$ cat src/rtl/l1d_pkg.sv
// l1d_pkg: shared types and helpers for the L1 data cache miss path
package l1d_pkg;
    localparam int L1D_PADDR_BITS  = 22;
    localparam int L1D_LINE_BYTES  = 64;
    localparam int L1D_OFFSET_BITS = $clog2(L1D_LINE_BYTES);
    localparam int L1D_TAG_BITS    = 10;

    typedef struct packed {
        logic [L1D_PADDR_BITS-1:0] paddr;
        logic                      we;
        logic [63:0]               data;
        logic [L1D_TAG_BITS-1:0]   tag;
    } mshr_target_t;

    typedef enum logic [1:0] {FREE, WAIT_ISSUE, WAIT_FILL, REPLAY} mshr_state_e;

    function automatic logic [L1D_PADDR_BITS-L1D_OFFSET_BITS-1:0] line_addr(input logic [L1D_PADDR_BITS-1:0] paddr);
        return paddr[L1D_PADDR_BITS-1:L1D_OFFSET_BITS];
    endfunction
endpackage

$ cat src/rtl/mshr_target_fifo.sv
// mshr_target_fifo: in-order queue of targets waiting on one MSHR entry
module mshr_target_fifo
    import l1d_pkg::*;
#(
    parameter int DEPTH = 4
) (
    input  logic                         clk_in,
    input  logic                         rst_N_in,
    input  logic                         push,
    input  mshr_target_t                 push_data,
    input  logic                         pop,
    output mshr_target_t                 head,
    output logic                         full,
    output logic                         empty,
    output logic [$clog2(DEPTH+1)-1:0]   count
);
    localparam int PW = DEPTH > 1 ? $clog2(DEPTH) : 1;
    localparam int CW = $clog2(DEPTH + 1);

    mshr_target_t mem [DEPTH];
    logic [PW-1:0] wr_ptr, rd_ptr;
    logic do_push, do_pop;

    assign full    = count == CW'(DEPTH);
    assign empty   = count == '0;
    assign do_push = push && !full;
    assign do_pop  = pop && !empty;
    assign head    = mem[rd_ptr];

    always_ff @(posedge clk_in)
        if (do_push) mem[wr_ptr] <= push_data;

    always_ff @(posedge clk_in or negedge rst_N_in) begin
        if (!rst_N_in) begin
            wr_ptr <= '0;
            rd_ptr <= '0;
            count  <= '0;
        end else begin
            if (do_push) wr_ptr <= wr_ptr == PW'(DEPTH - 1) ? '0 : wr_ptr + 1'b1;
            if (do_pop) rd_ptr <= rd_ptr == PW'(DEPTH - 1) ? '0 : rd_ptr + 1'b1;
            count <= count + CW'(do_push) - CW'(do_pop);
        end
    end
endmodule

$ cat src/rtl/l1d_mshr_file.sv
// l1d_mshr_file: miss-status holding registers for the non-blocking L1 data cache;
// merges misses per line, issues one lower-cache request per line and replays targets in order.
module l1d_mshr_file
    import l1d_pkg::*;
#(
    parameter int PADDR_BITS       = L1D_PADDR_BITS,
    parameter int B                = L1D_LINE_BYTES,
    parameter int MSHR_COUNT       = 4,
    parameter int TARGETS_PER_MSHR = 4,
    parameter int TAG_BITS         = L1D_TAG_BITS
) (
    input  logic                              clk_in,
    input  logic                              rst_N_in,
    input  logic                              miss_valid_in,
    output logic                              miss_ready_out,
    input  logic [PADDR_BITS-1:0]             miss_paddr_in,
    input  logic                              miss_we_in,
    input  logic [63:0]                       miss_data_in,
    input  logic [TAG_BITS-1:0]               miss_tag_in,
    output logic                              lc_req_valid_out,
    input  logic                              lc_req_ready_in,
    output logic [PADDR_BITS-1:0]             lc_req_addr_out,
    input  logic                              lc_fill_valid_in,
    output logic                              lc_fill_ready_out,
    input  logic [PADDR_BITS-1:0]             lc_fill_addr_in,
    output logic                              replay_valid_out,
    input  logic                              replay_ready_in,
    output logic [PADDR_BITS-1:0]             replay_paddr_out,
    output logic                              replay_we_out,
    output logic [63:0]                       replay_data_out,
    output logic [TAG_BITS-1:0]               replay_tag_out,
    output logic                              replay_last_out,
    output logic [$clog2(MSHR_COUNT+1)-1:0]   occupancy_out,
    output logic                              unexp_fill_out
);
    localparam int OFFSET_BITS = $clog2(B);
    localparam int LW = PADDR_BITS - OFFSET_BITS;
    localparam int IW = MSHR_COUNT > 1 ? $clog2(MSHR_COUNT) : 1;
    localparam int CW = $clog2(TARGETS_PER_MSHR + 1);
    localparam int OW = $clog2(MSHR_COUNT + 1);

    mshr_state_e state [MSHR_COUNT];
    logic [LW-1:0] ctag [MSHR_COUNT];
    mshr_target_t head [MSHR_COUNT];
    logic [CW-1:0] count [MSHR_COUNT];
    logic [MSHR_COUNT-1:0] full, empty, push, pop;
    logic [LW-1:0] miss_line, fill_line, iss_line;
    logic [IW-1:0] hit_idx, alloc_idx, fill_idx, rep_idx, iss_idx, req_idx;
    logic hit, rhit, any_free, fhit, rep_any, iss_any;
    logic accept, alloc, fill_hs, req_hs, rep_hs;
    mshr_target_t miss_tgt, rep_tgt;

    assign miss_line = line_addr(miss_paddr_in);
    assign fill_line = line_addr(lc_fill_addr_in);
    assign miss_tgt  = '{paddr: miss_paddr_in, we: miss_we_in, data: miss_data_in, tag: miss_tag_in};

    // Descending scan so the lowest matching index wins every encoder.
    always_comb begin
        hit = 1'b0;
        rhit = 1'b0;
        any_free = 1'b0;
        fhit = 1'b0;
        rep_any = 1'b0;
        hit_idx = '0;
        alloc_idx = '0;
        fill_idx = '0;
        rep_idx = '0;
        occupancy_out = '0;
        for (int i = MSHR_COUNT - 1; i >= 0; i--) begin
            if ((state[i] == WAIT_ISSUE || state[i] == WAIT_FILL) && ctag[i] == miss_line) begin
                hit = 1'b1;
                hit_idx = IW'(i);
            end
            if (state[i] == REPLAY) begin
                rep_any = 1'b1;
                rep_idx = IW'(i);
                rhit = rhit || ctag[i] == miss_line;
            end
            if (state[i] == FREE) begin
                any_free = 1'b1;
                alloc_idx = IW'(i);
            end
            if (state[i] == WAIT_FILL && ctag[i] == fill_line) begin
                fhit = 1'b1;
                fill_idx = IW'(i);
            end
            occupancy_out = occupancy_out + OW'(state[i] != FREE);
        end
    end

    assign miss_ready_out    = rst_N_in && !rhit && (hit ? !full[hit_idx] : any_free);
    assign lc_fill_ready_out = rst_N_in && !rep_any;
    assign accept            = miss_valid_in && miss_ready_out;
    assign alloc             = accept && !hit;
    assign fill_hs           = lc_fill_valid_in && lc_fill_ready_out;
    assign req_hs            = lc_req_valid_out && lc_req_ready_in;

    assign rep_tgt          = head[rep_idx];
    assign replay_valid_out = rep_any && !empty[rep_idx];
    assign rep_hs           = replay_valid_out && replay_ready_in;
    assign replay_paddr_out = replay_valid_out ? rep_tgt.paddr : '0;
    assign replay_we_out    = replay_valid_out && rep_tgt.we;
    assign replay_data_out  = replay_valid_out ? rep_tgt.data : '0;
    assign replay_tag_out   = replay_valid_out ? rep_tgt.tag : '0;
    assign replay_last_out  = replay_valid_out && count[rep_idx] == CW'(1);

    // An entry allocated this cycle is already a candidate, giving one-cycle request latency.
    always_comb begin
        iss_any = 1'b0;
        iss_idx = '0;
        for (int i = MSHR_COUNT - 1; i >= 0; i--)
            if ((state[i] == WAIT_ISSUE && !(req_hs && req_idx == IW'(i))) || (alloc && alloc_idx == IW'(i))) begin
                iss_any = 1'b1;
                iss_idx = IW'(i);
            end
    end

    assign iss_line = (alloc && alloc_idx == iss_idx) ? miss_line : ctag[iss_idx];

    for (genvar e = 0; e < MSHR_COUNT; e++) begin : g_ent
        assign push[e] = accept && (hit ? hit_idx == IW'(e) : alloc_idx == IW'(e));
        assign pop[e]  = rep_hs && rep_idx == IW'(e);
        mshr_target_fifo #(.DEPTH(TARGETS_PER_MSHR)) u_fifo (
            .clk_in    (clk_in),
            .rst_N_in  (rst_N_in),
            .push      (push[e]),
            .push_data (miss_tgt),
            .pop       (pop[e]),
            .head      (head[e]),
            .full      (full[e]),
            .empty     (empty[e]),
            .count     (count[e])
        );
    end

    always_ff @(posedge clk_in or negedge rst_N_in) begin
        if (!rst_N_in) begin
            for (int i = 0; i < MSHR_COUNT; i++) begin
                state[i] <= FREE;
                ctag[i]  <= '0;
            end
            lc_req_valid_out <= 1'b0;
            lc_req_addr_out  <= '0;
            req_idx          <= '0;
            unexp_fill_out   <= 1'b0;
        end else begin
            for (int i = 0; i < MSHR_COUNT; i++) begin
                case (state[i])
                    FREE:       if (alloc && alloc_idx == IW'(i)) state[i] <= WAIT_ISSUE;
                    WAIT_ISSUE: if (req_hs && req_idx == IW'(i)) state[i] <= WAIT_FILL;
                    WAIT_FILL:  if (fill_hs && fhit && fill_idx == IW'(i)) state[i] <= REPLAY;
                    REPLAY:     if (pop[i] && replay_last_out) state[i] <= FREE;
                    default:    state[i] <= FREE;
                endcase
                if (alloc && alloc_idx == IW'(i)) ctag[i] <= miss_line;
            end
            if (!lc_req_valid_out || lc_req_ready_in) begin
                lc_req_valid_out <= iss_any;
                lc_req_addr_out  <= iss_any ? {iss_line, {OFFSET_BITS{1'b0}}} : '0;
                req_idx          <= iss_idx;
            end
            unexp_fill_out <= fill_hs && !fhit;
        end
    end
endmodule
$ cat config.mk
export PLATFORM = asap7
export DESIGN_NAME = l1d_mshr_file
export DESIGN_NICKNAME = d
export VERILOG_FILES = /design/src/rtl/l1d_pkg.sv /design/src/rtl/mshr_target_fifo.sv /design/src/rtl/l1d_mshr_file.sv
export SDC_FILE = /design/constraint.sdc
export NUM_CORES = 2
export LEC_CHECK = 0
export ABC_AREA = 1
export BUFFER_PORTS_ARGS = -buffer_cell BUFx4_ASAP7_75t_R
export CAP_MARGIN = 20
export CORE_ASPECT_RATIO = 1.5
export CORE_MARGIN = 1
export CORE_UTILIZATION = 30
export CORNER = WC
export DETAILED_ROUTE_END_ITERATION = 10
export HOLD_SLACK_MARGIN = 15.0
export PLACE_DENSITY = 0.45
export SYNTH_ARGS = -nofsm -noshare
export SYNTH_HDL_FRONTEND = slang
export SYNTH_SLANG_ARGS = --single-unit
$ cat constraint.sdc
# times in ps, capacitances in fF
create_clock -name clk_in -period 865 [get_ports clk_in]
set_input_delay 43.25 -clock clk_in [delete_from_list [all_inputs] [get_ports clk_in]]
set_output_delay 43.25 -clock clk_in [all_outputs]
set_load 5 [all_outputs]
== Word-level counts from Yosys, hierarchy flattened ==
Memory sizes are Yosys's and may differ from the RTL's.
Cells that the tools add are included.
Storage, ports and cells
  RAM bits: 1552
  register bits: 126
  logic and storage cells: 331
  memories: 4
  bits of input ports: 125
Operators by class
  eq/ne operators: 65
  reduce and logical (&&, ||, !) cells: 110
  bitwise logic cells: 2
  mux-type cells: 103
  magnitude comparators: 4
  add/subtract/negate cells: 19
Memories
  g_ent[0].u_fifo.mem: depth 4, width 97, read ports 1, clocked after memory_dff 0, write ports 1, RTL line mshr_target_fifo.sv:20  | mshr_target_t mem [DEPTH];
  g_ent[1].u_fifo.mem: depth 4, width 97, read ports 1, clocked after memory_dff 0, write ports 1, RTL line mshr_target_fifo.sv:20
  g_ent[2].u_fifo.mem: depth 4, width 97, read ports 1, clocked after memory_dff 0, write ports 1, RTL line mshr_target_fifo.sv:20
  g_ent[3].u_fifo.mem: depth 4, width 97, read ports 1, clocked after memory_dff 0, write ports 1, RTL line mshr_target_fifo.sv:20
Operators by type and width (number)
  97-bit binary-select mux with 2-bit select: 1
  97-bit two-way mux: 2
  16-bit equality test: 8
  2-bit two-way mux: 44
  64-bit two-way mux: 1
  1-bit logical AND: 58
  2-bit equality test, second input constant: 26
  16-bit two-way mux: 3
  22-bit two-way mux: 2
  1-bit two-way mux: 39
  16-bit binary-select mux with 2-bit select: 1
  2-bit by 1-bit != test with 1-bit output, second input constant: 16
  2-bit one-hot mux with 4 select lines: 4
  1-bit zero test: 19
  2-bit by 1-bit equality test with 1-bit output, second input constant: 9
  2-bit zero test: 9
  2-bit by 1-bit adder with 2-bit output, second input constant: 8
  4-bit AND reduction: 4
  3-bit by 1-bit adder with 3-bit output: 5
  3-bit equality test, second input constant: 4
  3-bit zero test: 4
  1-bit logical OR: 12
  3-bit by 1-bit subtractor with 3-bit output: 4
  10-bit two-way mux: 1
  other kinds (11): 19

== Logic depth before layout (Yosys ltp) ==
  depth in word-level cells: 26
  mapped depth: 23
  mapped depth without buffers: 20

== Modules after synthesis ==
A second synthesis with hierarchy kept.
Second synthesis, totals
  cell total of the unflattened synthesis: 10181
  area, all modules: 1318.280 um^2
Modules (own cells, without submodules)
  mshr_target_fifo at g_ent[0].u_fifo ...: times used 3, cells each 2269, area each 294.939 um^2, sequential area each 115.794 um^2
  mshr_target_fifo at g_ent[3].u_fifo: times used 1, cells each 1840, area each 252.161 um^2, sequential area each 115.794 um^2
  l1d_mshr_file: times used 1, cells each 1534, area each 181.302 um^2, sequential area each 34.875 um^2

== Least setup slack after synthesis ==
OpenSTA, ideal clock, no wires.
  kind: register to register
  start: register ctag[53] in the netlist's numbering
  end: register lc_req_addr_out[16]
  period minus slack after synthesis: 812.8 ps
  cell stages (with the launch flop): 21
  data arrival time: 775.6 ps
  data required time: 827.8 ps
  path slack: 52.2 ps
  path buffers: 1
  path through: DFFASRHQNx1 -> XOR2x1 -> AND2x2 -> NAND2x1 -> NOR2x1 -> NAND3x2 -> NAND2x2 -> NOR2x2 -> NAND2x2 -> NAND2x1 -> NOR2x2 -> NAND3x1 -> OAI21x1 -> NOR2x1 -> NOR2x2 -> INVx4 -> BUFx6f -> AOI21x1 -> NAND2x1 -> AOI21x1 -> OAI21x1
Between the ends
  cells in the longest elaborated chain, start to end: 22
  elaborated cells on any way between the ends: 40
RTL lines
  start: declaration: RTL line l1d_mshr_file.sv:43  | logic [LW-1:0] ctag [MSHR_COUNT];
  start signal: indexed assignment: RTL line l1d_mshr_file.sv:155  | if (alloc && alloc_idx == IW'(i)) ctag[i] <= miss_line;
  16-bit equality test (*): RTL line l1d_mshr_file.sv:70, l1d_mshr_file.sv:77
  1-bit logical AND: RTL line l1d_mshr_file.sv:70  | if ((state[i] == WAIT_ISSUE || state[i] == WAIT_FILL) && ctag[i] == miss_line) begin
  2-bit two-way mux: RTL line l1d_mshr_file.sv:70
  1-bit binary-select mux with 2-bit select: RTL line l1d_mshr_file.sv:91  | assign miss_ready_out = rst_N_in && !rhit && (hit ? !full[hit_idx] : any_free);
  1-bit two-way mux (implied by the code): RTL line l1d_mshr_file.sv:91
  1-bit zero test: RTL line l1d_mshr_file.sv:91
  1-bit two-way mux: RTL line l1d_mshr_file.sv:91
  1-bit logical AND (*): RTL line l1d_mshr_file.sv:91
  via miss_ready_out: RTL line l1d_mshr_file.sv:15  | output logic miss_ready_out,
  [... 2 more ...]
  1-bit logical AND: RTL line l1d_mshr_file.sv:112  | if ((state[i] == WAIT_ISSUE && !(req_hs && req_idx == IW'(i))) || (alloc && alloc_idx == IW'(i))) begin
  1-bit logical OR: RTL line l1d_mshr_file.sv:112
  2-bit two-way mux (4 in series): RTL line l1d_mshr_file.sv:112
  2-bit NOT with 3-bit output (implied by the code): RTL line l1d_mshr_file.sv:118  | assign iss_line = (alloc && alloc_idx == iss_idx) ? miss_line : ctag[iss_idx];
  16-bit binary-select mux with 2-bit select: RTL line l1d_mshr_file.sv:118
  16-bit two-way mux (implied by the code) (2 in series): RTL line l1d_mshr_file.sv:118
  16-bit two-way mux: RTL line l1d_mshr_file.sv:118
  22-bit two-way mux (*): RTL line l1d_mshr_file.sv:159  | lc_req_addr_out <= iss_any ? {iss_line, {OFFSET_BITS{1'b0}}} : '0;
  end signal: assignment: RTL line l1d_mshr_file.sv:159
  end: declaration: RTL line l1d_mshr_file.sv:22  | output logic [PADDR_BITS-1:0] lc_req_addr_out,
The timed path passes the listed nets; every way through them passes the cells marked *. The select of a mux whose other input is x is not followed.
A chain may end at the register's enable or synchronous reset.

== Final worst setup path ==
  start: register ctag[52] in the netlist's numbering
  end: register lc_req_addr_out[16]
Between the ends
  cells in the longest elaborated chain, start to end: 22
  elaborated cells on any way between the ends: 40
RTL lines (RTL line)
  16-bit equality test (*): l1d_mshr_file.sv:70, l1d_mshr_file.sv:77
  1-bit logical AND: l1d_mshr_file.sv:70
  2-bit two-way mux: l1d_mshr_file.sv:70
  1-bit binary-select mux with 2-bit select: l1d_mshr_file.sv:91
  1-bit two-way mux (implied by the code): l1d_mshr_file.sv:91
  1-bit zero test: l1d_mshr_file.sv:91
  1-bit two-way mux: l1d_mshr_file.sv:91
  1-bit logical AND: l1d_mshr_file.sv:91
  [... 2 more ...]
  1-bit logical AND: l1d_mshr_file.sv:112
  1-bit logical OR: l1d_mshr_file.sv:112
  2-bit two-way mux (4 in series): l1d_mshr_file.sv:112
  2-bit NOT with 3-bit output (implied by the code): l1d_mshr_file.sv:118
  16-bit binary-select mux with 2-bit select: l1d_mshr_file.sv:118
  16-bit two-way mux (implied by the code) (2 in series): l1d_mshr_file.sv:118
  16-bit two-way mux: l1d_mshr_file.sv:118
  22-bit two-way mux (*): l1d_mshr_file.sv:159
Mark *: on every way between the ends. The rest lies on a longest branch, timed or not. The select of a mux whose other input is x is not followed.

==> results.sh <==
export IMPL_status="completed"
export IMPL_period_minus_slack_ps=843
export IMPL_max_cap_violations=0
export IMPL_endpoint_kind="flop"
export IMPL_ys_ff_latch=1672
export IMPL_crit_type="reg2reg"
export IMPL_coreArea_um2=3930
export IMPL_ant_nets=0
export IMPL_grt_pass1_vias=74000
export IMPL_port_buffers=240
export IMPL_postSynthAreaPerCell_um2=0.130
export IMPL_fin_nets=9699
export IMPL_place_congestion=0.564
export IMPL_crit_end="lc_req_addr_out[16]$_DFFE_PN0P_"
export IMPL_drtIter0Drc=1460
export IMPL_worst_slack_ps=22.0
export IMPL_wl_mm=33.6
export IMPL_ys_flop_type="DFFHQNx1"
export IMPL_synth_area_um2=1180
export IMPL_r2r_end="lc_req_addr_out[16]$_DFFE_PN0P_"
export IMPL_clk_latency_ps=155
export IMPL_drc_errors=0
export IMPL_clock_root_buffer="BUFx16f"
export IMPL_m3_usage_pct=20.9
export IMPL_synthCells=9062
export IMPL_die_w_um=53.3
export IMPL_ys_seq_area_share_pct=42.1
export IMPL_hold_ws_ps=49.7
export IMPL_grt_busiest_layer="M2"
export IMPL_cp_arrival_ps=951
export IMPL_ctsLongestPathBuffers=3
export IMPL_finalSetupViolations=0
export IMPL_p_per_area_nw_per_um2=8530
export IMPL_hold_class="in2reg"
export IMPL_fin_crit_sh_pct=97.5
export IMPL_fmax_ghz=1.19
export IMPL_chipHeight_um=78.9
export IMPL_r2r_cells=22
export IMPL_cts_made_buffers=97
export IMPL_num_rows=284
export IMPL_p_leak_nw=15600
export IMPL_hold_viol=0
export IMPL_synth_top_area_share_pct=38.3
export IMPL_grtUsageTotal_pct=9.30
export IMPL_grt_ovfl_total=0
export IMPL_n_antenna_cell=0
export IMPL_cts_sinks=1672
export IMPL_fin_skew_ps=21.3
export IMPL_start_kind="flop"
export IMPL_place_ws_ps=-1.79
export IMPL_use_m4_pct=1.29
export IMPL_dr_total_vias=81700
export IMPL_yosysTopAreaCell="DFFHQNx1"
export IMPL_synthToLayoutAreaGrowth_pct=10.6
export IMPL_synth_cell_type_count=48
export IMPL_wire_per_inst_um=3.20
export IMPL_viasPerCell=7.78
export IMPL_rsz0062_at_grt="yes"
export IMPL_peakVddDrop_v=0.00318
export IMPL_seqCellArea_um2=498
export IMPL_worstPathMaxFanout=12
export IMPL_n_fill_cell=18000
export IMPL_slew_headroom_pct=26.9
export IMPL_regToRegSetupSlack_ps=22
export IMPL_top_level_ports=253
export IMPL_grt_max_degree=99
export IMPL_worst_slew_pin_slew_ps=234
export IMPL_drv_slew=0
export IMPL_drive_gt1_share_pct=25.2
export IMPL_cts_tree="done"
export IMPL_drt_pass1_iter_count=4
export IMPL_async_flop_share_pct=7.18
export IMPL_grt_first_pass_wirelength_mm=47.8
export IMPL_yosysWarnings=1
export IMPL_ys_top_cells_by_area="DFFHQNx1 (38%), AO21x1 (16%), NOR2x1 (11%)"
export IMPL_clkTransAtPathRegs_ps=23
export IMPL_grtUsagem2_pct=21.2
export IMPL_htreeDepth=3
export IMPL_multiInputGateArea_um2=600
export IMPL_die_area_um2=4200
export IMPL_rr_startpoint="ctag[52]$_DFFE_PN0P_"
export IMPL_critical_path_required_ps=973
export IMPL_place_hpwl_mm=22.4
export IMPL_initial_utilization_pct=30.1
export IMPL_crit_start="ctag[52]$_DFFE_PN0P_"
Yosys cell counts, types with 13 or more instances:
cell and instances:
XNOR2x2 66, OA21x2 317, DFFASRHQNx1 120, AND3x1 156
BUFx12f 17, OR5x1 13, AND2x2 130, AO32x1 108
AOI21x1 319, OR3x1 120, BUFx2 613, OAI21x1 218
AO21x2 377, XOR2x2 116, NOR2x1 1481, BUFx6f 71
OA211x2 53, AO22x1 22, XNOR2x1 22, BUFx3 138
NAND2x1 538, AO21x1 2100, INVx1 288, DFFHQNx1 1552
stage by stage:
stage | power [mW] | setup TNS (ps) | cells | area, um^2 | utilization, %
floorplan | 8.14 | 0 | 9186 | 1190 | -
global placement | 9.36 | -13.0 | 9926 | 1220 | 31.0
detailed placement | 9.38 | -10.7 | 9926 | 1220 | 31.0
CTS | 11.2 | 0 | 10500 | 1300 | 33.2
global route | 11.6 | -5.26 | 10500 | 1310 | 33.3
finish | 11.2 | 0 | 10500 | 1310 | 33.3
timing repair:
item,CTS,global route
hold endpoints to repair,1677,0
gates cloned,0,0
gates resized for setup,28,75
setup buffers,7,21
setup endpoints to repair,152,928
pin swaps,2,16
hold buffers,371,0
where the power goes:
| part | total (mW) | internal (mW) | switching [mW] |
|---|---|---|---|
| clock network | 1.78 | 1.09 | 0.685 |
| logic | 5.60 | 2.78 | 2.81 |
| registers | 3.78 | 3.23 | 0.548 |
how the worst min path moves through the flow:
stage / end / slack [ps] / start / depth (start not counted)
floorplan: ctag[0]$_DFFE_PN0P_ / 15 / rst_N_in / 0
global placement: lc_req_addr_out[9]$_DFFE_PN0P_ / 63 / rst_N_in / 1
detailed placement: lc_req_addr_out[9]$_DFFE_PN0P_ / 63 / rst_N_in / 1
CTS: g_ent[0].u_fifo.mem[0][21]$_DFFE_PP_ / 15 / miss_data_in[11] / 5
global route: lc_req_addr_out[15]$_DFFE_PN0P_ / 35 / miss_paddr_in[15] / 6
finish: g_ent[1].u_fifo.mem[1][50]$_DFFE_PP_ / 50 / miss_data_in[40] / 5
state kept, by name (all words and copies together), names as in the netlist:
signal	cells
req_idx	2
lc_req_valid_out	1
unexp_fill_out	1
ctag	64
g_ent.u_fifo.mem	1552
g_ent.u_fifo.wr_ptr	8
lc_req_addr_out	16
state	8
g_ent.u_fifo.rd_ptr	8
g_ent.u_fifo.count	12
per-layer routing:
layer / routed length (um) / up-vias / part of all wire (%)
M1: - / 31200 / -
M2: 13400 / 47000 / 40
M3: 17700 / 3241 / 53
M4: 1950 / 312 / 5.8
M5: 538 / 2 / 1.6
M6: 0 / 2 / 0
M7: 0 / - / 0
cells by family (layout without fill, tap and decap cells):
| group | Yosys count | after routing | synth area share [%] |
|---|---|---|---|
| and+or+nand+nor | 2498 | 2498 | 18.8 |
| xor gates and xnor gates | 212 | 212 | 2.91 |
| DFF | 1672 | 1672 | 42.1 |
| other | 2 | 126 | 0.00740 |
| AOI/OAI and AO/OA | 3531 | 3531 | 28.9 |
| buffers and inverters | 1143 | 1610 | 7.25 |
| adders and majority gates | 4 | 4 | 0.0629 |
final cells by class:
cell class / count / area share, %
multi-input cells: 6245 / 45.9
inverters: 293 / 1.03
clock buffers: 153 / 4.05
well taps: 854 / 1.90
flip-flops and latches: 1672 / 38.1
repair buffers: 1136 / 8.30
tie cells: 126 / 0.421
clock inverters: 28 / 0.352
cells in the final DEF, fill, tap and decap left out, drive strengths merged, types with 13 or more instances in the layout:
master / count
AND2: 131
AND3: 156
AO21: 2477
AO22: 22
AO32: 108
AOI21: 319
BUF: 1289
DFFASRHQN: 120
DFFHQN: 1552
INV: 313
NAND2: 548
NOR2: 1488
OA21: 317
OA211: 53
OAI21: 218
OR3: 120
OR5: 13
TIEHI: 120
XNOR2: 88
XOR2: 124
worst max-delay path: stages (launching register included):
cell	delay, ps
DFFASRHQNx1	106
XOR2x1	50
AND2x2	36
NAND2x1	19
NOR2x1	28
NAND3x2	42
NAND2x2	38
NOR2x2	28
NAND2x2	19
INVx2	17
NOR2x2	18
NAND3x2	32
NOR2x2	40
BUFx2	42
AOI21x1	32
OAI21x1	26
NAND2x1	38
BUFx6f	47
BUFx2	44
AOI21x1	17
NAND2x1	23
AOI21x1	25
OAI21x1	20
Note: power is estimated with default switching activity, not from simulation.
